This run uses the ASAP7 PDK with modified .lib files. The gates' delay, capacitance and power values were changed, so the results differ from those of the original ASAP7. The other PDK files (.lef, .gds, wire RC) are unchanged.

**src/rtl/riscv_uart_loader_pkg.sv**
```systemverilog
// Shared encodings for the UART program loader: loader/receiver state enums
// and the store-path write type reused from the CPU data cache port.
package riscv_uart_loader_pkg;

  localparam int CACHE_D_WRITE_LEN = 3;
  localparam logic [CACHE_D_WRITE_LEN-1:0] CACHE_D_WRITE_SW = 3'd3;

  typedef enum logic [2:0] {
    LOADER_IDLE  = 3'd0,
    LOADER_LEN   = 3'd1,
    LOADER_DATA  = 3'd2,
    LOADER_WRITE = 3'd3,
    LOADER_DONE  = 3'd4,
    LOADER_ERR   = 3'd5
  } loader_state_t;

  typedef enum logic [1:0] {
    RX_IDLE  = 2'd0,
    RX_START = 2'd1,
    RX_DATA  = 2'd2,
    RX_STOP  = 2'd3
  } rx_state_t;

  // Byte address of a word slot; wraps at 32 bits like the CPU address adder.
  function automatic logic [31:0] word_addr(input logic [31:0] base, input logic [31:0] idx);
    return base + (idx << 2);
  endfunction

endpackage

```
**src/rtl/riscv_uart_loader_if.sv**
```systemverilog
// Write port into the io bridge, identical to the CPU store path.
interface riscv_uart_loader_if;
  import riscv_uart_loader_pkg::*;

  // Strobe-only handshake: the bridge accepts a write in any cycle where
  // cache_d_write_en is 1 (no ready); addr/data_to_cache are valid only then.
  logic                         cache_d_write_en;
  logic [CACHE_D_WRITE_LEN-1:0] cache_d_write;
  logic [31:0]                  addr;
  logic [31:0]                  data_to_cache;

  modport master (output cache_d_write_en, cache_d_write, addr, data_to_cache);
  modport slave  (input  cache_d_write_en, cache_d_write, addr, data_to_cache);

endinterface

```
**src/rtl/riscv_uart_rx_byte.sv**
```systemverilog
// 8N1 UART byte receiver: 2-flop synchronizer, mid-bit sampling, one-cycle
// byte_valid on a good stop bit and one-cycle frame_err on a bad one.
module riscv_uart_rx_byte
  import riscv_uart_loader_pkg::*;
#(
  parameter int CLKS_PER_BIT = 868
) (
  input  logic       clk,
  input  logic       rst,
  input  logic       uart_rx,
  output logic       byte_valid,
  output logic [7:0] rx_byte,
  output logic       frame_err,
  output rx_state_t  state
);

  localparam int CW = $clog2(CLKS_PER_BIT);
  localparam logic [CW-1:0] FULL_LAST = CW'(CLKS_PER_BIT - 1);
  localparam logic [CW-1:0] HALF_LAST = CW'(CLKS_PER_BIT / 2 - 1);

  logic [1:0]    sync;
  logic          rx_prev;
  logic [CW-1:0] cnt;
  logic [2:0]    bit_idx;
  logic [7:0]    shift;
  logic          rx_s;

  assign rx_s = sync[1];

  // Synchronizer resets high so reset release never looks like a start bit.
  always_ff @(posedge clk or negedge rst) begin
    if (!rst) begin
      sync       <= 2'b11;
      rx_prev    <= 1'b1;
      state      <= RX_IDLE;
      cnt        <= '0;
      bit_idx    <= '0;
      shift      <= '0;
      rx_byte    <= '0;
      byte_valid <= 1'b0;
      frame_err  <= 1'b0;
    end else begin
      sync       <= {sync[0], uart_rx};
      rx_prev    <= rx_s;
      byte_valid <= 1'b0;
      frame_err  <= 1'b0;
      case (state)
        RX_IDLE: begin
          cnt <= '0;
          if (rx_prev && !rx_s) state <= RX_START;
        end
        RX_START: begin
          if (cnt == HALF_LAST) begin
            cnt     <= '0;
            bit_idx <= '0;
            state   <= rx_s ? RX_IDLE : RX_DATA;
          end else begin
            cnt <= cnt + 1'b1;
          end
        end
        RX_DATA: begin
          if (cnt == FULL_LAST) begin
            cnt   <= '0;
            shift <= {rx_s, shift[7:1]};
            if (bit_idx == 3'd7) state <= RX_STOP;
            else                 bit_idx <= bit_idx + 1'b1;
          end else begin
            cnt <= cnt + 1'b1;
          end
        end
        RX_STOP: begin
          if (cnt == FULL_LAST) begin
            cnt   <= '0;
            state <= RX_IDLE;
            if (rx_s) begin
              byte_valid <= 1'b1;
              rx_byte    <= shift;
            end else begin
              frame_err <= 1'b1;
            end
          end else begin
            cnt <= cnt + 1'b1;
          end
        end
        default: state <= RX_IDLE;
      endcase
    end
  end

endmodule

```
**src/rtl/riscv_uart_loader.sv**
```systemverilog
// Streams a length-prefixed little-endian word image from the UART into data
// memory through the store write port, holding the CPU (busy) while loading.
module riscv_uart_loader
  import riscv_uart_loader_pkg::*;
#(
  parameter int          CLKS_PER_BIT = 868,
  parameter logic [31:0] BASE_ADDR    = 32'h0000_0000,
  parameter int          MAX_WORDS    = 16384
) (
  input  logic                 clk,
  input  logic                 rst,
  input  logic                 uart_rx,
  input  logic                 start,
  riscv_uart_loader_if.master  bus,
  output logic                 busy,
  output logic                 done,
  output logic                 err,
  output loader_state_t        loader_state,
  output rx_state_t            rx_state
);

  logic        byte_valid;
  logic [7:0]  rx_byte;
  logic        frame_err;
  logic [1:0]  byte_cnt;
  logic [31:0] asm_word;
  logic [31:0] next_word;
  logic [31:0] len_n;
  logic [31:0] word_idx;
  logic        wen;
  logic [31:0] addr_q;
  logic [31:0] data_q;

  riscv_uart_rx_byte #(.CLKS_PER_BIT(CLKS_PER_BIT)) u_rx (
    .clk        (clk),
    .rst        (rst),
    .uart_rx    (uart_rx),
    .byte_valid (byte_valid),
    .rx_byte    (rx_byte),
    .frame_err  (frame_err),
    .state      (rx_state)
  );

  // Bytes arrive LSB first, so each new byte enters at the top.
  assign next_word = {rx_byte, asm_word[31:8]};

  assign bus.cache_d_write_en = wen;
  assign bus.cache_d_write    = CACHE_D_WRITE_SW;
  assign bus.addr             = addr_q;
  assign bus.data_to_cache    = data_q;

  always_ff @(posedge clk or negedge rst) begin
    if (!rst) begin
      loader_state <= LOADER_IDLE;
      byte_cnt     <= '0;
      asm_word     <= '0;
      len_n        <= '0;
      word_idx     <= '0;
      wen          <= 1'b0;
      addr_q       <= '0;
      data_q       <= '0;
      busy         <= 1'b0;
      done         <= 1'b0;
      err          <= 1'b0;
    end else begin
      wen <= 1'b0;
      case (loader_state)
        LOADER_IDLE, LOADER_DONE, LOADER_ERR: begin
          if (start) begin
            loader_state <= LOADER_LEN;
            byte_cnt     <= '0;
            word_idx     <= '0;
            asm_word     <= '0;
            len_n        <= '0;
            busy         <= 1'b1;
            done         <= 1'b0;
            err          <= 1'b0;
          end
        end
        LOADER_LEN: begin
          if (frame_err) begin
            loader_state <= LOADER_ERR;
            busy         <= 1'b0;
            err          <= 1'b1;
          end else if (byte_valid) begin
            asm_word <= next_word;
            byte_cnt <= byte_cnt + 1'b1;
            if (byte_cnt == 2'd3) begin
              len_n <= next_word;
              if (next_word == 32'd0) begin
                loader_state <= LOADER_DONE;
                busy         <= 1'b0;
                done         <= 1'b1;
              end else if (next_word > 32'(MAX_WORDS)) begin
                loader_state <= LOADER_ERR;
                busy         <= 1'b0;
                err          <= 1'b1;
              end else begin
                loader_state <= LOADER_DATA;
              end
            end
          end
        end
        LOADER_DATA: begin
          if (frame_err) begin
            loader_state <= LOADER_ERR;
            busy         <= 1'b0;
            err          <= 1'b1;
          end else if (byte_valid) begin
            asm_word <= next_word;
            byte_cnt <= byte_cnt + 1'b1;
            // Bus registers load here so the strobe is live during WRITE.
            if (byte_cnt == 2'd3) begin
              loader_state <= LOADER_WRITE;
              wen          <= 1'b1;
              addr_q       <= word_addr(BASE_ADDR, word_idx);
              data_q       <= next_word;
            end
          end
        end
        LOADER_WRITE: begin
          word_idx <= word_idx + 1'b1;
          if (word_idx + 32'd1 == len_n) begin
            loader_state <= LOADER_DONE;
            busy         <= 1'b0;
            done         <= 1'b1;
          end else begin
            loader_state <= LOADER_DATA;
          end
        end
        default: begin
          loader_state <= LOADER_IDLE;
          busy         <= 1'b0;
        end
      endcase
    end
  end

endmodule
```
**src/flat_wrapper.sv**
```systemverilog
// flat-port wrapper written by rule: the top's interface ports become plain ports
module riscv_uart_loader_flat import riscv_uart_loader_pkg::*;
#(
  parameter int          CLKS_PER_BIT = 868,
  parameter logic [31:0] BASE_ADDR    = 32'h0000_0000,
  parameter int          MAX_WORDS    = 16384
)
  (clk, rst, uart_rx, start, busy, done, err, loader_state, rx_state, bus_cache_d_write_en, bus_cache_d_write, bus_addr, bus_data_to_cache);
  riscv_uart_loader_if bus_i ();
  input  logic clk;
  input  logic rst;
  input  logic uart_rx;
  input  logic start;
  output logic busy;
  output logic done;
  output logic err;
  output loader_state_t loader_state;
  output rx_state_t rx_state;
  output wire logic [$bits(bus_i.cache_d_write_en)-1:0] bus_cache_d_write_en;
  output wire logic [$bits(bus_i.cache_d_write)-1:0] bus_cache_d_write;
  output wire logic [$bits(bus_i.addr)-1:0] bus_addr;
  output wire logic [$bits(bus_i.data_to_cache)-1:0] bus_data_to_cache;
  assign bus_cache_d_write_en = bus_i.cache_d_write_en;
  assign bus_cache_d_write = bus_i.cache_d_write;
  assign bus_addr = bus_i.addr;
  assign bus_data_to_cache = bus_i.data_to_cache;
  riscv_uart_loader #(.CLKS_PER_BIT(CLKS_PER_BIT), .BASE_ADDR(BASE_ADDR), .MAX_WORDS(MAX_WORDS)) u_core (.clk(clk), .rst(rst), .uart_rx(uart_rx), .start(start), .bus(bus_i), .busy(busy), .done(done), .err(err), .loader_state(loader_state), .rx_state(rx_state));
endmodule
```
**config.mk**
```make
export PLATFORM = asap7
export DESIGN_NAME = riscv_uart_loader_flat
export DESIGN_NICKNAME = d
export VERILOG_FILES = /design/src/rtl/riscv_uart_loader_pkg.sv /design/src/rtl/riscv_uart_loader_if.sv /design/src/rtl/riscv_uart_rx_byte.sv /design/src/rtl/riscv_uart_loader.sv /design/src/flat_wrapper.sv
export SDC_FILE = /design/constraint.sdc
export NUM_CORES = 1
export LEC_CHECK = 0
export BUFFER_PORTS_ARGS = -buffer_cell BUFx2_ASAP7_75t_R
export CORE_AREA = 1 1 16.9 17.1
export CORNER = TC
export DETAILED_ROUTE_END_ITERATION = 8
export DIE_AREA = 0 0 17.9 18.1
export PLACE_DENSITY = 0.92
export SLEW_MARGIN = 20
export SYNTH_ARGS = -nofsm -noshare
export SYNTH_HDL_FRONTEND = slang
export SYNTH_SLANG_ARGS = --single-unit
export TC_NLDM_LIB_FILES = /design/modified/asap7sc7p5t_AO_RVT_TT_nldm_211120.lib /design/modified/asap7sc7p5t_INVBUF_RVT_TT_nldm_220122.lib /design/modified/asap7sc7p5t_OA_RVT_TT_nldm_211120.lib /design/modified/asap7sc7p5t_SIMPLE_RVT_TT_nldm_211120.lib /design/modified/asap7sc7p5t_SEQ_RVT_TT_nldm_220123.lib
```
**constraint.sdc**
```tcl
# times in ps, capacitances in fF
create_clock -name clk -period 420 [get_ports clk]
set_clock_uncertainty 5 [all_clocks]
set_input_delay 84 -clock clk [delete_from_list [all_inputs] [get_ports clk]]
set_output_delay 84 -clock clk [all_outputs]
set_load 10 [all_outputs]
```
**asap7_excerpts/config.mk**
```make
# Excerpt of asap7/config.mk
# The design's config.mk overrides what is set with ?=.
export DONT_USE_CELLS          = *x1p*_ASAP7* *xp*_ASAP7*
export DONT_USE_CELLS          += SDF* ICG*
export PLACE_DENSITY ?= 0.60
export MIN_ROUTING_LAYER       ?= M2
export MIN_CLK_ROUTING_LAYER   ?= M4
export MAX_ROUTING_LAYER       ?= M7
```
**asap7_excerpts/tech.lef**
```lef
# Excerpt of asap7/lef/asap7_tech_1x_201209.lef
LAYER M1
  TYPE ROUTING ;
  DIRECTION VERTICAL ;
  PITCH 0.036 ;
  WIDTH 0.018 ;
END M1
LAYER M2
  TYPE ROUTING ;
  DIRECTION HORIZONTAL ;
  WIDTH 0.018 ;
  PITCH 0.045 0.036 ;
END M2
LAYER M3
  TYPE ROUTING ;
  DIRECTION VERTICAL ;
  PITCH 0.036 ;
  WIDTH 0.018 ;
END M3
LAYER M4
  TYPE ROUTING ;
  DIRECTION HORIZONTAL ;
  PITCH 0.048 ;
  WIDTH 0.024 ;
END M4
LAYER M5
  TYPE ROUTING ;
  DIRECTION VERTICAL ;
  PITCH 0.048 ;
  WIDTH 0.024 ;
END M5
LAYER M6
  TYPE ROUTING ;
  DIRECTION HORIZONTAL ;
  PITCH 0.064 ;
  WIDTH 0.032 ;
END M6
LAYER M7
  TYPE ROUTING ;
  DIRECTION VERTICAL ;
  PITCH 0.064 ;
  WIDTH 0.032 ;
  TYPE ROUTING ;
  DIRECTION VERTICAL ;
END M7
# Excerpt of asap7/lef/asap7sc7p5t_28_R_1x_220121a.lef
SITE asap7sc7p5t
  CLASS CORE ;
  SIZE 0.054 BY 0.270 ;
END asap7sc7p5t
```
**asap7_excerpts/setRC.tcl**
```tcl
# Excerpt of asap7/setRC.tcl
# kohm/um and fF/um, for estimates until the routed wires are extracted.
set_layer_rc -layer M2 -resistance 4.62311E-02 -capacitance 1.84542E-01
set_layer_rc -layer M3 -resistance 3.63251E-02 -capacitance 1.53955E-01
set_layer_rc -layer M4 -resistance 2.03083E-02 -capacitance 1.89434E-01
set_layer_rc -layer M5 -resistance 1.93005E-02 -capacitance 1.71593E-01
set_layer_rc -layer M6 -resistance 1.18619E-02 -capacitance 1.76146E-01
set_layer_rc -layer M7 -resistance 1.25311E-02 -capacitance 1.47030E-01
set_wire_rc -signal -resistance 3.23151E-02 -capacitance 1.73323E-01
set_wire_rc -clock -resistance 5.13971E-02 -capacitance 1.44549E-01
```
**asap7_excerpts/modified/cells.lib**
```liberty
/* modified .lib (not the original values) */
/* An excerpt, not the whole library; the values are the modified ones that the flow read. Cells:
   for some kinds of gate, the type with the most total area after synthesis of the first run. It
   also covers part of the worst setup path after synthesis of the first run. Delay tables are given
   for some arcs of that path, cut to the rows and columns near its slews and loads. Of an arc's
   conditions, only those that set its delay on the path are kept. Further tables are examples, with
   their first few index points only. All files have the units and conditions of the first.
   Everything else is left out. */
/* /design/modified/asap7sc7p5t_AO_RVT_TT_nldm_211120.lib (modified) */
library (asap7sc7p5t_AO_RVT_TT_nldm_211120) {
  delay_model : table_lookup;
  capacitive_load_unit (1,ff);
  leakage_power_unit : "1pW";
  time_unit : "1ps";
  voltage_unit : "1V";
  nom_voltage : 0.7;
  lu_table_template (delay_template_7x7_x1) {
    variable_1 : input_net_transition;
    variable_2 : total_output_net_capacitance;
  }
  cell (AOI21x1_ASAP7_75t_R) {
    area : 0.11664;
    leakage_power () {
      value : 246.3;
    }
    pin (Y) {
      direction : output;
      function : "(!A1 * !B) + (!A2 * !B)";
      timing () {
        related_pin : "A1";
        timing_sense : negative_unate;
        timing_type : combinational;
        cell_rise (delay_template_7x7_x1) {
          index_1 ("5, 10, 20");
          index_2 ("0.36, 0.72, 1.44");
          values ( \
            "8.14175, 9.66436, 12.59", \
            "9.38451, 10.8927, 13.8358", \
            "11.2388, 13.0543, 16.325" \
          );
        }
      }
    }
    pin (A1) {
      direction : input;
      capacitance : 1.47965;
      rise_capacitance : 1.46144;
      fall_capacitance : 1.47965;
    }
    pin (A2) {
      direction : input;
      capacitance : 1.28117;
      rise_capacitance : 1.28117;
      fall_capacitance : 1.28008;
    }
    pin (B) {
      direction : input;
      capacitance : 1.50871;
      rise_capacitance : 1.50871;
      fall_capacitance : 1.50609;
    }
  }
}
/* /design/modified/asap7sc7p5t_INVBUF_RVT_TT_nldm_220122.lib (modified) */
library (asap7sc7p5t_INVBUF_RVT_TT_nldm_211120) {
  lu_table_template (delay_template_7x7_x1) {
    variable_1 : input_net_transition;
    variable_2 : total_output_net_capacitance;
  }
  cell (BUFx2_ASAP7_75t_R) {
    area : 0.0729;
    leakage_power () {
      value : 274.216;
    }
    pin (Y) {
      direction : output;
      function : "A";
    }
    pin (A) {
      direction : input;
      capacitance : 0.566336;
      rise_capacitance : 0.566336;
      fall_capacitance : 0.566284;
    }
  }
  cell (BUFx6f_ASAP7_75t_R) {
    area : 0.1458;
    pin (Y) {
      direction : output;
      function : "A";
      timing () {
        related_pin : "A";
        timing_sense : positive_unate;
        timing_type : combinational;
        cell_fall (delay_template_7x7_x1) {
          index_1 ("10, 20");
          index_2 ("2.88, 5.76, 11.52");
          values ( \
            "15.9172, 17.9426, 21.3332", \
            "19.1344, 21.131, 24.522" \
          );
        }
      }
    }
    pin (A) {
      direction : input;
      capacitance : 1.27504;
      rise_capacitance : 1.27379;
      fall_capacitance : 1.27504;
    }
  }
  cell (INVx1_ASAP7_75t_R) {
    area : 0.04374;
    leakage_power () {
      value : 60.879;
    }
    pin (Y) {
      direction : output;
      function : "!A";
      timing () {
        related_pin : "A";
        timing_sense : negative_unate;
        timing_type : combinational;
        cell_rise (delay_template_7x7_x1) {
          index_1 ("5, 10");
          index_2 ("0.72, 1.44, 2.88");
          values ( \
            "3.868, 5.5111, 8.72228", \
            "4.87164, 6.5049, 9.69522" \
          );
        }
      }
    }
    pin (A) {
      direction : input;
      capacitance : 0.898896;
      rise_capacitance : 0.898896;
      fall_capacitance : 0.898488;
    }
  }
}
/* /design/modified/asap7sc7p5t_OA_RVT_TT_nldm_211120.lib (modified) */
library (asap7sc7p5t_OA_RVT_TT_nldm_211120) {
  lu_table_template (delay_template_7x7_x1) {
    variable_1 : input_net_transition;
    variable_2 : total_output_net_capacitance;
  }
  power_lut_template (power_template_7x7_x1) {
    variable_1 : input_transition_time;
    variable_2 : total_output_net_capacitance;
  }
  cell (OA211x2_ASAP7_75t_R) {
    area : 0.11664;
    pin (Y) {
      direction : output;
      function : "(A1 * B * C) + (A2 * B * C)";
      timing () {
        related_pin : "B";
        timing_sense : positive_unate;
        timing_type : combinational;
        when : "(A1 * A2 * C)";
        cell_fall (delay_template_7x7_x1) {
          index_1 ("5, 10");
          index_2 ("1.44, 2.88, 5.76");
          values ( \
            "31.2301, 34.7982, 40.5192", \
            "32.7835, 36.3815, 42.0688" \
          );
        }
      }
    }
    pin (A1) {
      direction : input;
      capacitance : 0.551544;
      rise_capacitance : 0.545929;
      fall_capacitance : 0.551544;
    }
    pin (A2) {
      direction : input;
      capacitance : 0.584106;
      rise_capacitance : 0.583816;
      fall_capacitance : 0.584106;
    }
    pin (B) {
      direction : input;
      capacitance : 0.445008;
      rise_capacitance : 0.445008;
      fall_capacitance : 0.43793;
    }
    pin (C) {
      direction : input;
      capacitance : 0.457033;
      rise_capacitance : 0.457033;
      fall_capacitance : 0.447317;
    }
  }
  cell (OA21x2_ASAP7_75t_R) {
    area : 0.10206;
    leakage_power () {
      value : 240.06;
    }
    pin (Y) {
      direction : output;
      function : "(A1 * B) + (A2 * B)";
      internal_power () {
        related_pin : "B";
        when : "(!A1 * A2)";
        rise_power (power_template_7x7_x1) {
          index_1 ("5, 10, 20");
          index_2 ("1.44, 2.88");
          values ( \
            "0.140738, 0.147539", \
            "0.137738, 0.144334", \
            "0.134347, 0.137401" \
          );
        }
      }
    }
    pin (A1) {
      direction : input;
      capacitance : 0.626793;
      rise_capacitance : 0.618274;
      fall_capacitance : 0.626793;
    }
    pin (A2) {
      direction : input;
      capacitance : 0.660927;
      rise_capacitance : 0.659834;
      fall_capacitance : 0.660927;
    }
    pin (B) {
      direction : input;
      capacitance : 0.647099;
      rise_capacitance : 0.647099;
      fall_capacitance : 0.638575;
    }
  }
}
/* /design/modified/asap7sc7p5t_SIMPLE_RVT_TT_nldm_211120.lib (modified) */
library (asap7sc7p5t_SIMPLE_RVT_TT_nldm_211120) {
  lu_table_template (delay_template_7x7_x1) {
    variable_1 : input_net_transition;
    variable_2 : total_output_net_capacitance;
  }
  power_lut_template (power_template_7x7_x1) {
    variable_1 : input_transition_time;
    variable_2 : total_output_net_capacitance;
  }
  cell (AND3x1_ASAP7_75t_R) {
    area : 0.08748;
    leakage_power () {
      value : 229.733;
    }
    pin (Y) {
      direction : output;
      function : "(A * B * C)";
      timing () {
        related_pin : "A";
        timing_sense : positive_unate;
        timing_type : combinational;
        cell_rise (delay_template_7x7_x1) {
          index_1 ("5, 10, 20");
          index_2 ("0.72, 1.44, 2.88");
          values ( \
            "19.2748, 22.6033, 28.2957", \
            "20.4151, 23.7853, 29.4122", \
            "22.9373, 26.2105, 31.893" \
          );
        }
      }
    }
    pin (A) {
      direction : input;
      capacitance : 0.613345;
      rise_capacitance : 0.612666;
      fall_capacitance : 0.613345;
    }
    pin (B) {
      direction : input;
      capacitance : 0.575136;
      rise_capacitance : 0.575136;
      fall_capacitance : 0.562745;
    }
    pin (C) {
      direction : input;
      capacitance : 0.574382;
      rise_capacitance : 0.574382;
      fall_capacitance : 0.560848;
    }
  }
  cell (NAND2x1_ASAP7_75t_R) {
    area : 0.08748;
    leakage_power () {
      value : 198.893;
    }
    pin (Y) {
      direction : output;
      function : "(!A) + (!B)";
      timing () {
        related_pin : "A";
        timing_sense : negative_unate;
        timing_type : combinational;
        cell_rise (delay_template_7x7_x1) {
          index_1 ("5, 10, 20");
          index_2 ("0.72, 1.44, 2.88");
          values ( \
            "7.47151, 9.60574, 13.7684", \
            "8.7066, 10.9109, 15.0597", \
            "11.3405, 13.5032, 17.7034" \
          );
        }
      }
      internal_power () {
        related_pin : "B";
        rise_power (power_template_7x7_x1) {
          index_1 ("5, 10");
          index_2 ("0.72, 1.44, 2.88");
          values ( \
            "0.12991, 0.135077, 0.139263", \
            "0.124799, 0.128848, 0.133531" \
          );
        }
      }
    }
    pin (A) {
      direction : input;
      capacitance : 1.30704;
      rise_capacitance : 1.30704;
      fall_capacitance : 1.25924;
    }
    pin (B) {
      direction : input;
      capacitance : 1.30724;
      rise_capacitance : 1.30527;
      fall_capacitance : 1.30724;
    }
  }
  cell (NOR2x1_ASAP7_75t_R) {
    area : 0.08748;
    leakage_power () {
      value : 86.9866;
    }
    pin (Y) {
      direction : output;
      function : "(!A * !B)";
      timing () {
        related_pin : "A";
        timing_sense : negative_unate;
        timing_type : combinational;
        cell_rise (delay_template_7x7_x1) {
          index_1 ("5, 10, 20");
          index_2 ("0.72, 1.44, 2.88");
          values ( \
            "9.78094, 12.7377, 18.5626", \
            "11.3655, 14.3456, 20.2008", \
            "13.8814, 17.1975, 23.0841" \
          );
        }
      }
    }
    pin (A) {
      direction : input;
      capacitance : 1.36185;
      rise_capacitance : 1.31069;
      fall_capacitance : 1.36185;
    }
    pin (B) {
      direction : input;
      capacitance : 1.38336;
      rise_capacitance : 1.38336;
      fall_capacitance : 1.38001;
    }
  }
  cell (OR4x1_ASAP7_75t_R) {
    area : 0.10206;
    leakage_power () {
      value : 127.911;
    }
    pin (Y) {
      direction : output;
      function : "(A) + (B) + (C) + (D)";
      timing () {
        related_pin : "D";
        timing_sense : positive_unate;
        timing_type : combinational;
        cell_fall (delay_template_7x7_x1) {
          index_1 ("10, 20, 40");
          index_2 ("0.72, 1.44");
          values ( \
            "24.8718, 27.5502", \
            "26.1023, 28.7945", \
            "28.3544, 31.0387" \
          );
        }
      }
    }
    pin (A) {
      direction : input;
      capacitance : 0.57829;
      rise_capacitance : 0.57829;
      fall_capacitance : 0.574723;
    }
    pin (B) {
      direction : input;
      capacitance : 0.535299;
      rise_capacitance : 0.524842;
      fall_capacitance : 0.535299;
    }
    pin (C) {
      direction : input;
      capacitance : 0.531344;
      rise_capacitance : 0.520918;
      fall_capacitance : 0.531344;
    }
    pin (D) {
      direction : input;
      capacitance : 0.550215;
      rise_capacitance : 0.538148;
      fall_capacitance : 0.550215;
    }
  }
  cell (TIEHIx1_ASAP7_75t_R) {
    area : 0.04374;
    leakage_power () {
      value : 1.40293;
    }
    pin (H) {
      direction : output;
      function : "1";
    }
  }
  cell (XNOR2x2_ASAP7_75t_R) {
    area : 0.16038;
    leakage_power () {
      value : 286.21;
    }
    pin (Y) {
      direction : output;
      function : "(A * B) + (!A * !B)";
      timing () {
        related_pin : "A";
        timing_sense : positive_unate;
        timing_type : combinational;
        when : "B";
        cell_rise (delay_template_7x7_x1) {
          index_1 ("5, 10, 20");
          index_2 ("1.44, 2.88");
          values ( \
            "12.0658, 14.1021", \
            "12.702, 14.738", \
            "13.9407, 15.97" \
          );
        }
      }
    }
    pin (A) {
      direction : input;
      capacitance : 1.14773;
      rise_capacitance : 1.1427;
      fall_capacitance : 1.14773;
    }
    pin (B) {
      direction : input;
      capacitance : 1.10961;
      rise_capacitance : 1.10961;
      fall_capacitance : 0.986209;
    }
  }
}
/* /design/modified/asap7sc7p5t_SEQ_RVT_TT_nldm_220123.lib (modified) */
library (asap7sc7p5t_SEQ_RVT_TT_nldm_220123) {
  lu_table_template (delay_template_7x7) {
    variable_1 : input_net_transition;
    variable_2 : total_output_net_capacitance;
  }
  power_lut_template (passive_power_template_7x1) {
    variable_1 : input_transition_time;
  }
  cell (DFFASRHQNx1_ASAP7_75t_R) {
    area : 0.37908;
    leakage_power () {
      value : 481.887;
    }
    pin (QN) {
      direction : output;
      function : "IQN";
      timing () {
        related_pin : "CLK";
        timing_sense : non_unate;
        timing_type : rising_edge;
        cell_fall (delay_template_7x7) {
          index_1 ("5, 10");
          index_2 ("0.72, 1.44, 2.88");
          values ( \
            "38.1909, 42.4371, 49.0678", \
            "39.4403, 43.6963, 50.3301" \
          );
        }
      }
    }
    pin (CLK) {
      direction : input;
      capacitance : 0.666575;
      rise_capacitance : 0.666575;
      fall_capacitance : 0.663978;
      internal_power () {
        when : "(!D * !RESETN * !SETN * !QN)";
        rise_power (passive_power_template_7x1) {
          index_1 ("5, 10");
          values ( \
            "0.277695, 0.274672" \
          );
        }
      }
    }
    pin (D) {
      direction : input;
      capacitance : 0.808818;
      rise_capacitance : 0.808818;
      fall_capacitance : 0.804607;
    }
    pin (RESETN) {
      direction : input;
      capacitance : 1.0653;
      rise_capacitance : 1.0653;
      fall_capacitance : 1.06175;
    }
    pin (SETN) {
      direction : input;
      capacitance : 1.55441;
      rise_capacitance : 1.55123;
      fall_capacitance : 1.55441;
    }
    ff (IQN,IQNN) {
      clear : "!SETN";
      clocked_on : "CLK";
      next_state : "!D";
      preset : "!RESETN";
    }
  }
}
```
(results with the modified .lib)
# [Word-level counts from Yosys, hierarchy flattened]
# Cells that the tools add are included.
[totals] wordCells=158 inputBits=4 output_inout_bits=76 reg_bits=203
[op_classes] eq_ne=35 n_addsub=4 n_bitwise=1 mux=71 reduce_logical=26 order_cmp=1
[ops] cell="$mux 32" n=6
[ops] cell="$pmux 32 s2" n=3
[ops] cell="$mux 3" n=13
[ops] cell="$add 32x1->32 const B" n=1
[ops] cell="$eq 32x32->1" n=1
[ops] cell="$gt 32x15->1 const B" n=1
[ops] cell="$logic_not 32->1" n=1
[ops] cell="$mux 1" n=30
[ops] cell="$pmux 10 s3" n=1
[ops] cell="$ne 2x2->1 const B" n=11
[ops] cell="$mux 10" n=2
[ops] cell="$mux 2" n=9
[ops] cell="$reduce_and 5->1" n=3
[ops] cell="$reduce_and 7->1" n=2
[ops] cell="$pmux 3 s4" n=1
[ops] cell="$reduce_and 4->1" n=3
[ops] cell="$add 10x1->10 const B" n=1
[ops] cell="$eq 10x10->1 const B" n=1
[ops] cell="$eq 10x9->1 const B" n=1
[ops] cell="$eq 3x3->1 const B" n=3
[ops] cell="$ne 3x2->1 const B" n=3
[ops] cell="$ne 3x3->1 const B" n=3
[ops] cell="$ne 2x1->1 const B" n=4
[ops] cell="$pmux 2 s4" n=1
[ops] cell="other kinds (23)" n=33

# [Longest topological paths before layout]
# Gate-level depths: netlist of the first run.
[logic_depth] ltp_word=7 ltp_mapped=12 ltp_nobuf=8

# [Hierarchy]
# Synthesis of the first run repeated with hierarchy kept, for this count alone.
[hier_totals] cells_unflattened=1033 area_unflattened_um2=152.142
[by_module_without_submodules] mod="riscv_uart_loader" area_each_um2=125.082 n_inst=1 seq_area_each_um2=60.274 cells_per_inst=858
[by_module_without_submodules] mod="riscv_uart_rx_byte" area_each_um2=27.060 n_inst=1 seq_area_each_um2=13.647 cells_per_inst=175

# [Worst setup path before layout of the first run]
# OpenSTA, ideal clock, no wires.
[synth_timing] path_kind="flip-flop to flip-flop" start="register u_core.word_idx[3]" end="register u_core.busy" setup_slack_ps=82.3 t_required_ps=408.9 setup_ps=6.1 synth_period_minus_slack_ps=337.7 path_stages_with_launch=13 t_arrival_ps=326.6 n_path_buf=4 cell_sequence="DFFASRHQNx1 > BUFx6f > OR4x1 > BUFx6f > OR3x1 > BUFx6f > OR4x1 > BUFx6f > OA211x2 > OR5x1 > OR5x1 > OA211x2 > OR3x1"
[synth_between] elab_chain_cells=4
[synth_lines] element="start: declaration" line_no="riscv_uart_loader.sv:29" rtl="logic [31:0] word_idx;"
[synth_lines] element="start signal: assignment" line_no="riscv_uart_loader.sv:122" rtl="word_idx <= word_idx + 1'b1;"
[synth_lines] element="$add 32x1->32" line_no="riscv_uart_loader.sv:123" rtl="if (word_idx + 32'd1 == len_n) begin"
[synth_lines] element="$eq 32x32->1" line_no="riscv_uart_loader.sv:123"
[synth_lines] element="$ne 2x1->1 (no line)"
[synth_lines] element="$reduce_and 6->1 (no line)"
[synth_lines] element="end signal: assignment" line_no="riscv_uart_loader.sv:107" rtl="busy <= 1'b0;"
[synth_lines] element="end signal: assignment" line_no="riscv_uart_loader.sv:125" rtl="busy <= 1'b0;"
[synth_lines] element="end signal: assignment" line_no="riscv_uart_loader.sv:133" rtl="busy <= 1'b0;"
[synth_lines] element="end: declaration" line_no="riscv_uart_loader.sv:15" rtl="output logic busy,"
# Every way passes these cells.
# A chain may end at the register's enable or synchronous reset.

# [Worst setup path after layout of the first run]
[layout_timing] start="register u_core.word_idx[0]" end="register u_core.busy"
# Same word-level chain as after synthesis.

# [The excerpt's cells in the synthesized netlist of the first run]
[synth_cell_usage] cell="DFFASRHQNx1" n=195 area_um2=73.921
[synth_cell_usage] cell="OA21x2" n=88 area_um2=8.981
[synth_cell_usage] cell="NAND2x1" n=89 area_um2=7.786
[synth_cell_usage] cell="BUFx2" n=77 area_um2=5.613
[synth_cell_usage] cell="INVx1" n=111 area_um2=4.855
[synth_cell_usage] cell="OR4x1" n=34 area_um2=3.470
[synth_cell_usage] cell="AOI21x1" n=28 area_um2=3.266
[synth_cell_usage] cell="AND3x1" n=35 area_um2=3.062
[synth_cell_usage] cell="XNOR2x2" n=17 area_um2=2.726
[synth_cell_usage] cell="NOR2x1" n=18 area_um2=1.575
[synth_cell_usage] cell="BUFx6f" n=9 area_um2=1.312
[synth_cell_usage] cell="OA211x2" n=8 area_um2=0.933
[synth_cell_usage] cell="TIEHIx1" n=1 area_um2=0.044
[synth_cell_usage] cell="types not in the excerpt (24)" n=266 area_um2=31.347
[synth_cell_usage] cell="total" n=976 area_um2=148.891

# [Slew, load and delay along the worst setup path after synthesis of the first run]
# OpenSTA, ideal clock, no wires.
[synth_launch] path_kind="flip-flop to flip-flop" launch_clk_at_ps=0.0
[synth_arcs] cell="DFFASRHQNx1" arc="CLK -> QN" edge_in_out="rise -> fall" in_slew_ps=0.0 fanout=1 load_fF=1.28 cell_delay_ps=40.2 out_arrival_ps=40.2
[synth_arcs] cell="BUFx6f" arc="A -> Y" edge_in_out="fall -> fall" in_slew_ps=19.2 fanout=6 load_fF=5.56 cell_delay_ps=20.7 out_arrival_ps=60.9
[synth_arcs] cell="OR4x1" arc="D -> Y" edge_in_out="fall -> fall" in_slew_ps=10.0 fanout=1 load_fF=1.28 cell_delay_ps=26.9 out_arrival_ps=87.9
[synth_arcs] cell="BUFx6f" arc="A -> Y" edge_in_out="fall -> fall" in_slew_ps=12.0 fanout=7 load_fF=6.09 cell_delay_ps=18.8 out_arrival_ps=106.6
[synth_arcs] cell="OR3x1" arc="A -> Y" edge_in_out="fall -> fall" in_slew_ps=10.5 fanout=1 load_fF=1.28 cell_delay_ps=19.6 out_arrival_ps=126.2
[synth_arcs] cell="BUFx6f" arc="A -> Y" edge_in_out="fall -> fall" in_slew_ps=10.4 fanout=10 load_fF=9.49 cell_delay_ps=20.3 out_arrival_ps=146.5
[synth_arcs] cell="OR4x1" arc="B -> Y" edge_in_out="fall -> fall" in_slew_ps=13.9 fanout=1 load_fF=1.28 cell_delay_ps=26.0 out_arrival_ps=172.5
[synth_arcs] cell="BUFx6f" arc="A -> Y" edge_in_out="fall -> fall" in_slew_ps=12.0 fanout=5 load_fF=5.22 cell_delay_ps=18.2 out_arrival_ps=190.7
[synth_arcs] cell="OA211x2" arc="B -> Y" edge_in_out="fall -> fall" in_slew_ps=9.6 fanout=1 load_fF=0.45 cell_delay_ps=30.2 out_arrival_ps=220.9
[synth_arcs] cell="OR5x1" arc="C -> Y" edge_in_out="fall -> fall" in_slew_ps=10.9 fanout=1 load_fF=0.45 cell_delay_ps=28.1 out_arrival_ps=249.0
[synth_arcs] cell="OR5x1" arc="C -> Y" edge_in_out="fall -> fall" in_slew_ps=9.3 fanout=2 load_fF=1.09 cell_delay_ps=30.6 out_arrival_ps=279.6
[synth_arcs] cell="OA211x2" arc="A2 -> Y" edge_in_out="fall -> fall" in_slew_ps=12.5 fanout=1 load_fF=0.54 cell_delay_ps=27.7 out_arrival_ps=307.3
[synth_arcs] cell="OR3x1" arc="B -> Y" edge_in_out="fall -> fall" in_slew_ps=11.1 fanout=1 load_fF=0.80 cell_delay_ps=19.3 out_arrival_ps=326.6
[synth_capture] t_arrival_ps=326.6 t_required_ps=408.9 setup_slack_ps=82.3

(results with the modified .lib)
==> results of run 1 <==
==> layout by cell type (no fill, tap or decap), types with 9 or more instances in the layout <==
| cell type | instances |
|---|---|
| AND2x2 | 21 |
| OR4x1 | 34 |
| XOR2x2 | 16 |
| OR2x2 | 17 |
| AO32x1 | 10 |
| OAI21x1 | 27 |
| OA21x2 | 88 |
| INVx1 | 111 |
| TIEHIx1 | 197 |
| OR3x1 | 28 |
| NAND2x1 | 89 |
| AOI21x1 | 28 |
| OAI22x1 | 60 |
| XNOR2x2 | 17 |
| AND3x1 | 35 |
| BUFx10 | 17 |
| OR5x1 | 9 |
| NOR2x1 | 18 |
| BUFx3 | 17 |
| BUFx2 | 75 |
| DFFASRHQNx1 | 195 |
| AO21x1 | 36 |
==> metrics by stage <==
step | util | power (mW)
6_report | 0.660 | 1.35
2_1_floorplan | - | 0.826
4_1_cts | 0.660 | 1.34
3_3_place_gp | 0.638 | 0.867
5_1_grt | 0.660 | 1.38
3_5_place_dp | 0.638 | 0.874
==> worst max-delay path, stage by stage (launching register included) <==
cell and delay [ps]:
DFFASRHQNx1 65, OR4x1 63, OR4x1 66, OR2x2 27
AO221x1 30, AO32x1 31, OR5x1 35, OA211x2 29
OR3x1 20
==> kinds of logic after synthesis <==
| group | synth area share |
|---|---|
| DFF | 0.496 |
| buffers and inverters | 0.0842 |
| xor gates and xnor gates | 0.0355 |
| AOI/OAI and AO/OA | 0.214 |
| and+or+nand+nor | 0.169 |
| other | 0.000588 |
==> routing by layer <==
layer	share of wire	wire, µm
M2	0.32	924
M3	0.52	1490
M4	0.14	390
M5	0.020	58
M6	0	0
M7	0.00070	2
==> worst max-delay path by stage <==
stage	slack (ps)	to	start	cells past startpoint
detailed placement	46	u_core.busy	u_core.word_idx[0]	8
CTS	40	u_core.busy	u_core.word_idx[0]	8
finish	35	u_core.busy	u_core.word_idx[0]	8
global placement	52	u_core.busy	u_core.word_idx[0]	8
floorplan	82	u_core.busy	u_core.word_idx[3]	12
global route	30	u_core.busy	u_core.word_idx[2]	8
==> state kept, by name, summed over array words and instances, names as in the netlist, 2 cells and up <==
signal and cells:
u_core.loader_state 3, u_core.bus.data_to_cache 32, u_core.u_rx.shift 8, u_core.u_rx.rx_byte 8
u_core.asm_word 24, u_core.u_rx.cnt 10, u_core.word_idx 32, u_core.u_rx.sync 2
u_core.byte_cnt 2, u_core.u_rx.state 2, u_core.u_rx.bit_idx 3, u_core.len_n 32
u_core.bus.addr 30
==> power breakdown <==
group | internal (mW) | switching [mW] | total, mW
logic | 0.136 | 0.316 | 0.453
clock network | 0.195 | 0.280 | 0.475
registers | 0.367 | 0.0518 | 0.419
==> cell type report <==
type	instances	area (µm²)
flip-flops and latches	195	73.9
inverters	111	4.86
repair buffers	96	7.71
clock buffers	19	3.54
well taps	118	3.44
fillers	1120	85.6
tie cells	200	8.75
multi-input cells	574	62.3
clock inverters	13	1.88
==> impl_metrics.tcl, run 1 <==
set metrics [dict create \
    p_leak_nw 210 \
    stdcell_count 1326 \
    drive_above_1_share 0.249 \
    cts_tree "built" \
    post_synth.cell_area_avg_um2 0.153 \
    fmax_ghz 2.60 \
    yosys.area.top_type "DFFASRHQNx1" \
    place_ws_ps 46.4 \
    place_congestion 0.647 \
    ios 80 \
    die_h_um 18.1 \
    use_m4 0.0267 \
    drv_cap 0 \
    clkTransAtPathRegs_ps 20 \
    final_cell_area_um2 166 \
    grt_max_degree 84 \
    post_cts_resized 0 \
    timing.final.ws_setup_ps 35.4 \
    dpl_cell_area_um2 161 \
    rsz0062_at_grt "false" \
    finalHoldViolations 0 \
    cts_buffers 17 \
    placedCellCount 1292 \
    fin_tns_setup_ps 0 \
    grt_pass1_wl_mm 4.55 \
    grt.busiest_layer "M2" \
    yosys.cell_count.top_type "DFFASRHQNx1" \
    drc 0 \
    cts_root_buf "BUFx4" \
    diodes 0 \
    hold-worst-slack_ps 11.2 \
    fp.dieW_um 17.9 \
    regToRegStartpoint "u_core.word_idx[0]" \
    status "completed" \
    crit_path_max_fanout 16 \
    die-area_um2 324 \
    clkLatencyLatePin_ps 81 \
    drv_slew 0 \
    place_hpwl_mm 2.07 \
    required_ps 487 \
    cts_setup_buffers 0 \
    powerDensity_nw_per_um2 8090 \
    synth.yosys.seq_area_share 0.496 \
    initial_core_util 0.591 \
    synth_area_leaders "DFFASRHQNx1 (50%), OA21x2 (6.0%), OAI22x1 (5.9%)" \
    ir_worst_vdd_uv 4690 \
    ant_nets 0 \
    regToRegEndpoint "u_core.busy" \
    row_count 59 \
    avgViaCountPerCell 7.62 \
    reg2reg_depth 8 \
    cts_hold_buf 2 \
    synth_cell_types 37 \
    htree_levels 4 \
    cts_max_path_buffers 2 \
    dr.first_iter.drc_count 371 \
    setup_viol 0 \
    synth_cells 976 \
    num_vias 10109 \
    synth_top_flop_cell "DFFASRHQNx1" \
    critPathArrivalTime_ps 452 \
    yosys_warnings 1 \
    grt_pass1_vias 8973 \
    gr-total-overflow 0 \
    drtPass1Iterations 4 \
    fin_crit_sh 0.916 \
    reg2reg_slack_ps 35 \
    cts.sinks 195 \
    finalNetCount 1199 \
    syn_area_um2 149 \
    numPortBuffers 74 \
    gr-usage-m2 0.250 \
    maxSlewHeadroom 0.425 \
    synth-seq-cells 195 \
    tightest_slew_ps 184 \
    min_period_ps 385 \
    track_usage 0.107 \
    synth_commonest_cells "DFFASRHQNx1 (195), INVx1 (111), NAND2x1 (89)" \
    yosysTopAreaCellShare 0.496 \
    cp-start-kind "flip-flop" \
    worstHoldPathType "input pin to async pin" \
    totalWireLength_mm 2.87 \
    area_growth_pct 11.8 \
    async_flop_share 1.00 \
    coreArea_um2 252 \
    gr-usage-m3 0.226 \
    post_drt_wl_per_cell_um 2.16 \
    crit_type "flip-flop to flip-flop" \
    worst_setup_path_end_kind "flip-flop" \
]
No activity file was read; power rests on OpenSTA's default activity.
==> run 2: changes to the inputs <==
ABC_AREA = 1   (was not set)
BUFFER_PORTS_ARGS = not set   (was -buffer_cell BUFx2_ASAP7_75t_R)
DONT_BUFFER_PORTS = 1   (was not set)
PLACE_DENSITY = 0.89   (was 0.92)
(results with the modified .lib)
==> run 2 against run 1 <==
The run now ends with max-slew violations unresolved; highest routed layer is now M5; synthesized cell count rose by 5.2%; final area fell by 2.4%; sequential power fell by 7.6%; flip-flop and latch count did not move; clock power fell by 2%; setup slack improved by 31 ps; critical path type unchanged.
==> impl_metrics.tcl, run 2 <==
set metrics [dict create \
    worstSetupPathDepth 9 \
    combPwrFrac 0.239 \
    cts_root_buf "BUFx4" \
    clkLatencyLatePin_ps 82 \
    layout_commonest_cell "INVx1" \
    grt_pass1_wl_mm 4.28 \
    num_vias 9493 \
    totalWireLength_mm 2.71 \
    finalHoldViolations 0 \
    grt_max_degree 125 \
    seqPwrFrac 0.346 \
    numPortBuffers 0 \
    crit_type "flip-flop to flip-flop" \
    cts.sinks 195 \
    synth_area_leaders "DFFASRHQNx1 (50%), AO22x1 (7.2%), XOR2x2 (6.8%)" \
    path_buf_inv 4 \
    cts_buffers 17 \
    drv_cap 0 \
    violations "max-slew violations" \
    utilization 0.645 \
    cts_max_path_buffers 2 \
    p_leak_nw 184 \
    track_usage 0.102 \
    die_h_um 18.1 \
    cpMostUsedCell "INVx1" \
    place_hpwl_mm 1.95 \
    maxSlewHeadroom -0.0678 \
    ant_nets 0 \
    drc 0 \
    area_growth_pct 9.80 \
    place_congestion 0.626 \
    post_synth.cell_area_avg_um2 0.144 \
    regToRegStartpoint "u_core.loader_state[2]" \
    status "finished with violations" \
    cts_setup_buffers 0 \
    syn_area_um2 148 \
    max_stage_delay_ps 59 \
    p_clk_frac 0.415 \
    row_count 59 \
    min_period_ps 353 \
    synth_cells 1027 \
    cts_tree "built" \
    fmax_ghz 2.83 \
    fin_tns_setup_ps 0 \
    yosys_warnings 1 \
    synth_commonest_cells "INVx1 (216), DFFASRHQNx1 (195), OR3x1 (105)" \
    drive_above_1_share 0.226 \
    coreArea_um2 252 \
    place_ws_ps 82.3 \
    reg2reg_depth 9 \
    cp-endpoint "u_core.asm_word[11]" \
    setup.worst_path.start "u_core.loader_state[2]" \
    power.internal_mw 0.623 \
    crit_slowest_cell "DFFASRHQNx1" \
    power.switching_mw 0.495 \
    synth.yosys.seq_area_share 0.500 \
    required_ps 488 \
    yosysTopAreaCellShare 0.500 \
    gr-total-overflow 0 \
    setup_viol 0 \
    cp-start-kind "flip-flop" \
    avgViaCountPerCell 7.08 \
    rsz0062_at_grt "false" \
    critPathArrivalTime_ps 421 \
    synth_cell_types 29 \
    yosys.cell_count.top_type "INVx1" \
    grt_pass1_vias 8545 \
    dpl_cell_area_um2 157 \
    yosys.area.top_type "DFFASRHQNx1" \
    final_cell_area_um2 162 \
    ios 80 \
    final_cell_mix "INVx1 (216), TIEHIx1 (197), DFFASRHQNx1 (195)" \
    drtPass1Iterations 4 \
    sw_frac_of_total 0.443 \
    crit_chain "INVx1, OR3x1, NAND2x1, AND3x1, BUFx3, INVx1, NAND2x1, INVx1, AO22x1" \
    synth-seq-cells 195 \
    synth_top_flop_cell "DFFASRHQNx1" \
    async_flop_share 1.00 \
    post_drt_wl_per_cell_um 2.02 \
    tightest_slew_ps 342 \
    fp.dieW_um 17.9 \
    clkTransAtPathRegs_ps 19 \
    ir_worst_vdd_uv 3500 \
    fin_crit_sh 0.841 \
    cts_hold_buf 4 \
    worstHoldPathType "input pin to async pin" \
    htree_levels 4 \
    timing.final.ws_setup_ps 66.8 \
    crit_path_max_fanout 25 \
    finalNetCount 1214 \
    powerDensity_nw_per_um2 6880 \
    critical_path.top_delay_family "buffers and inverters" \
    worst_setup_path_end_kind "flip-flop" \
    reg2reg_slack_ps 67 \
    diodes 0 \
    dr.first_iter.drc_count 280 \
    drv_slew 42 \
    regToRegEndpoint "u_core.asm_word[11]" \
    initial_core_util 0.587 \
    die-area_um2 324 \
]
run 2: final cells by class:
type                            instances  area, µm²
Multi-Input combinational cell        566       60.9
Clock buffer                           20       3.75
Inverter                              217       9.52
Sequential cell                       195       73.9
Clock inverter                         11      0.991
Timing Repair Buffer                   13       1.17
Tap cell                              118       3.44
Fill cell                            1191       89.6
Tie cell                              200       8.75
run 2: worst register-to-register path: stages, from the launching register on:
cell,delay [ps]
DFFASRHQNx1,59
INVx1,32
OR3x1,53
NAND2x1,23
AND3x1,24
BUFx3,36
INVx1,13
NAND2x1,14
INVx1,34
AO22x1,52
run 2: layer usage:
| metal | track usage | part of all wire | routed length (µm) | vias up |
|---|---|---|---|---|
| M3 | 0.216 | 0.51 | 1390 | 698 |
| M2 | 0.235 | 0.34 | 909 | 5242 |
| M4 | 0.0261 | 0.12 | 328 | 83 |
| M1 | - | - | - | 3470 |
| M6 | 0 | 0 | 0 | 0 |
| M7 | 0 | 0 | 0 | - |
| M5 | 0.0230 | 0.029 | 78 | 0 |
run 2: cells by family (layout without fill, tap and decap cells):
logic type      count (synthesis)  in the layout  synth area share
other cells                     2            200          0.000591
flops                         195            195             0.500
xor+xnor                       64             64            0.0695
compound gates                210            210             0.163
buf+inv                       264            261            0.0880
simple gates                  292            292             0.179
run 2: per-stage QoR:
step                      total power [mW]  hold WS [ps]  std cells
final                                 1.12          6.14       1340
after global routing                  1.15          4.79       1340
after CTS                             1.12         0.256       1339
after detailed placement             0.655          30.6       1304
after global placement               0.649          28.9       1304
after floorplan                      0.640          28.5       1225
run 2: power groups by stage:
stage	Clock [mW]	Sequential [mW]	Combinational, mW
finish	0.464	0.387	0.267
global route	0.480	0.388	0.279
CTS	0.465	0.387	0.266
detailed placement	0	0.396	0.259
global placement	0	0.395	0.253
floorplan	0	0.386	0.254
run 2: how the worst min path moves through the flow:
| stage | slack, ps | depth (start not counted) | endpoint | start |
|---|---|---|---|---|
| floorplan | 28 | 1 | u_core.u_rx.sync[1] | u_core.u_rx.sync[0] |
| global placement | 29 | 1 | u_core.u_rx.sync[1] | u_core.u_rx.sync[0] |
| global route | 5 | 1 | u_core.word_idx[21] | rst |
| detailed placement | 31 | 1 | u_core.u_rx.sync[1] | u_core.u_rx.sync[0] |
| CTS | 0.3 | 1 | u_core.u_rx.sync[0] | uart_rx |
| finish | 6 | 0 | u_core.len_n[24] | rst |
==> run 3: changes to the inputs <==
ABC_AREA = 0   (was 1)
CORE_AREA = 1 1 17.3 17.5   (was 1 1 16.9 17.1)
DIE_AREA = 0 0 18.3 18.5   (was 0 0 17.9 18.1)
clock period = 310 ps   (was 420 ps; I/O delays follow)
(results with the modified .lib)
==> run 3 against run 2 <==
The flow finishes with violations (negative setup slack); fmax rose by 11%; final area rose by 6.3%; final cell count up 1.3%; clock power rose by 49%; die area increased by 4.5%; sequential share of layout area decreased by 2.7 points; non-clock buffer count grew 112; clock-buffer cell count shrank 2; flip-flop and latch count stayed put; core utilization increased by 1.1 points; critical path depth unchanged; largest cell class unchanged; largest power group is now combinational cells.
==> impl_metrics.tcl, run 3 (synthesis gave the netlist of run 1 again) <==
set metrics [dict create \
    critPathArrivalTime_ps 385 \
    reg2reg_slack_ps -7 \
    drv_cap 0 \
    violations "negative setup slack" \
    cp-endpoint "u_core.busy" \
    fin_crit_sh 1.02 \
    status "finished with violations" \
    cts_max_path_buffers 2 \
    grt_pass1_wl_mm 4.70 \
    maxSlewHeadroom 0.246 \
    totalWireLength_mm 2.98 \
    layout_commonest_cell "TIEHIx1" \
    grt_max_degree 196 \
    clkTransAtPathRegs_ps 25 \
    critical_path.top_delay_family "simple AND/OR/NAND/NOR gates" \
    worstHoldPathType "input pin to flip-flop" \
    drive_above_1_share 0.271 \
    drtPass1Iterations 4 \
    min_period_ps 317 \
    gr-total-overflow 0 \
    worstSetupPathDepth 9 \
    row_count 60 \
    place_ws_ps -5.92 \
    fp.dieW_um 18.3 \
    ir_worst_vdd_uv 6080 \
    grt_pass1_vias 9049 \
    cts_buffers 17 \
    crit_chain "BUFx3, XOR2x2, OR5x1, AO33x2, OR5x1, OR5x1, OR5x1, OA211x2, OR3x1" \
    clkLatencyLatePin_ps 84 \
    regToRegEndpoint "u_core.busy" \
    max_stage_delay_ps 53 \
    initial_core_util 0.565 \
    htree_levels 4 \
    ios 80 \
    p_leak_nw 240 \
    track_usage 0.106 \
    setup.worst_path.start "u_core.word_idx[2]" \
    coreArea_um2 263 \
    required_ps 378 \
    path_buf_inv 1 \
    finalHoldViolations 0 \
    cts_root_buf "BUFx4" \
    place_congestion 0.619 \
    cts_tree "built" \
    setup_viol 4 \
    die-area_um2 339 \
    tightest_slew_ps 241 \
    crit_type "flip-flop to flip-flop" \
    post_drt_wl_per_cell_um 2.19 \
    crit_slowest_cell "DFFASRHQNx1" \
    powerDensity_nw_per_um2 11100 \
    final_cell_mix "TIEHIx1 (197), DFFASRHQNx1 (195), INVx1 (111)" \
    numPortBuffers 0 \
    cts.sinks 195 \
    drv_slew 0 \
    timing.final.ws_setup_ps -6.94 \
    diodes 0 \
    area_growth_pct 16.0 \
    crit_path_max_fanout 3 \
    cpMostUsedCell "OR5x1" \
    num_vias 10319 \
    hold-worst-slack_ps 5.47 \
    regToRegStartpoint "u_core.word_idx[2]" \
    dr.first_iter.drc_count 320 \
    reg2reg_depth 9 \
    worst_setup_path_end_kind "flip-flop" \
    die_h_um 18.5 \
    ant_nets 0 \
    rsz0062_at_grt "true" \
    fmax_ghz 3.16 \
    drc 0 \
    avgViaCountPerCell 7.60 \
    finalNetCount 1229 \
    place_hpwl_mm 2.11 \
    cp-start-kind "flip-flop" \
]
## run 3: changes by cell type in the layout (fill, tap and decap cells not counted), moves of 17 or more
cell,before,now
AOI21x1,1,28
OA21x2,68,88
INVx1,216,111
NAND2x1,49,89
XNOR2x2,0,17
XOR2x2,63,16
AND3x1,8,35
AO22x1,81,2
OR2x2,89,17
OR4x1,14,32
BUFx3,10,102
OAI22x1,8,60
OR3x1,105,27
## run 3: worst min-delay path by stage
| stage | startpoint | end | slack [ps] | depth (start not counted) |
|---|---|---|---|---|
| floorplan | u_core.u_rx.sync[0] | u_core.u_rx.sync[1] | 28 | 1 |
| global route | uart_rx | u_core.u_rx.sync[0] | 2 | 3 |
| CTS | rst | u_core.bus.cache_d_write_en | -35 | 0 |
| global placement | u_core.u_rx.sync[0] | u_core.u_rx.sync[1] | 29 | 1 |
| detailed placement | u_core.u_rx.sync[0] | u_core.u_rx.sync[1] | 30 | 1 |
| finish | uart_rx | u_core.u_rx.sync[0] | 5 | 3 |
## run 3: routing by layer
layer,track usage,vias up,wire length [µm]
M1,-,3602,-
M2,0.253,5739,952
M3,0.221,895,1550
M4,0.0237,81,402
M5,0.0227,2,72
M6,0,0,0
M7,0,-,0
## run 3: through the flow
step / utilization / total power, mW / std cells / TNS, ps / instance area (µm²)
2_1_floorplan: - / 1.12 / 1174 / -89.8 / 158
3_3_place_gp: 0.621 / 1.18 / 1308 / 0 / 164
3_5_place_dp: 0.621 / 1.19 / 1308 / -16.8 / 164
4_1_cts: 0.650 / 1.89 / 1351 / -2.33 / 171
5_1_grt: 0.656 / 1.98 / 1358 / -23.1 / 173
6_report: 0.656 / 1.92 / 1358 / -11.3 / 173
## run 3: area by class of cell
cell class / instances / area [µm²]
clock buffers: 18 / 3.57
multi-input cells: 575 / 62.7
inverters: 111 / 4.86
repair buffers: 125 / 12.5
flip-flops and latches: 195 / 73.9
fillers: 1165 / 90.7
tie cells: 200 / 8.75
well taps: 120 / 3.50
clock inverters: 14 / 2.83
## run 3: worst register-to-register path, stage delays in order, from the launching register on
cell	delay [ps]
DFFASRHQNx1	53
BUFx3	25
XOR2x2	18
OR5x1	27
AO33x2	41
OR5x1	32
OR5x1	31
OR5x1	30
OA211x2	29
OR3x1	20
## run 3: report_power, final
group	internal, mW	switching [mW]
clock	0.279	0.411
sequential	0.496	0.0396
combinational	0.227	0.471
## run 3: what timing repair did
action                                  in CTS  in global routing
endpoints found under the setup margin       4                  4
gates cloned                                 1                  0
setup buffers                                7                  2
resized for setup                            8                  2
endpoints found under the hold margin      196                 39
hold buffers                                 3                  3
pin swaps                                    7                  4
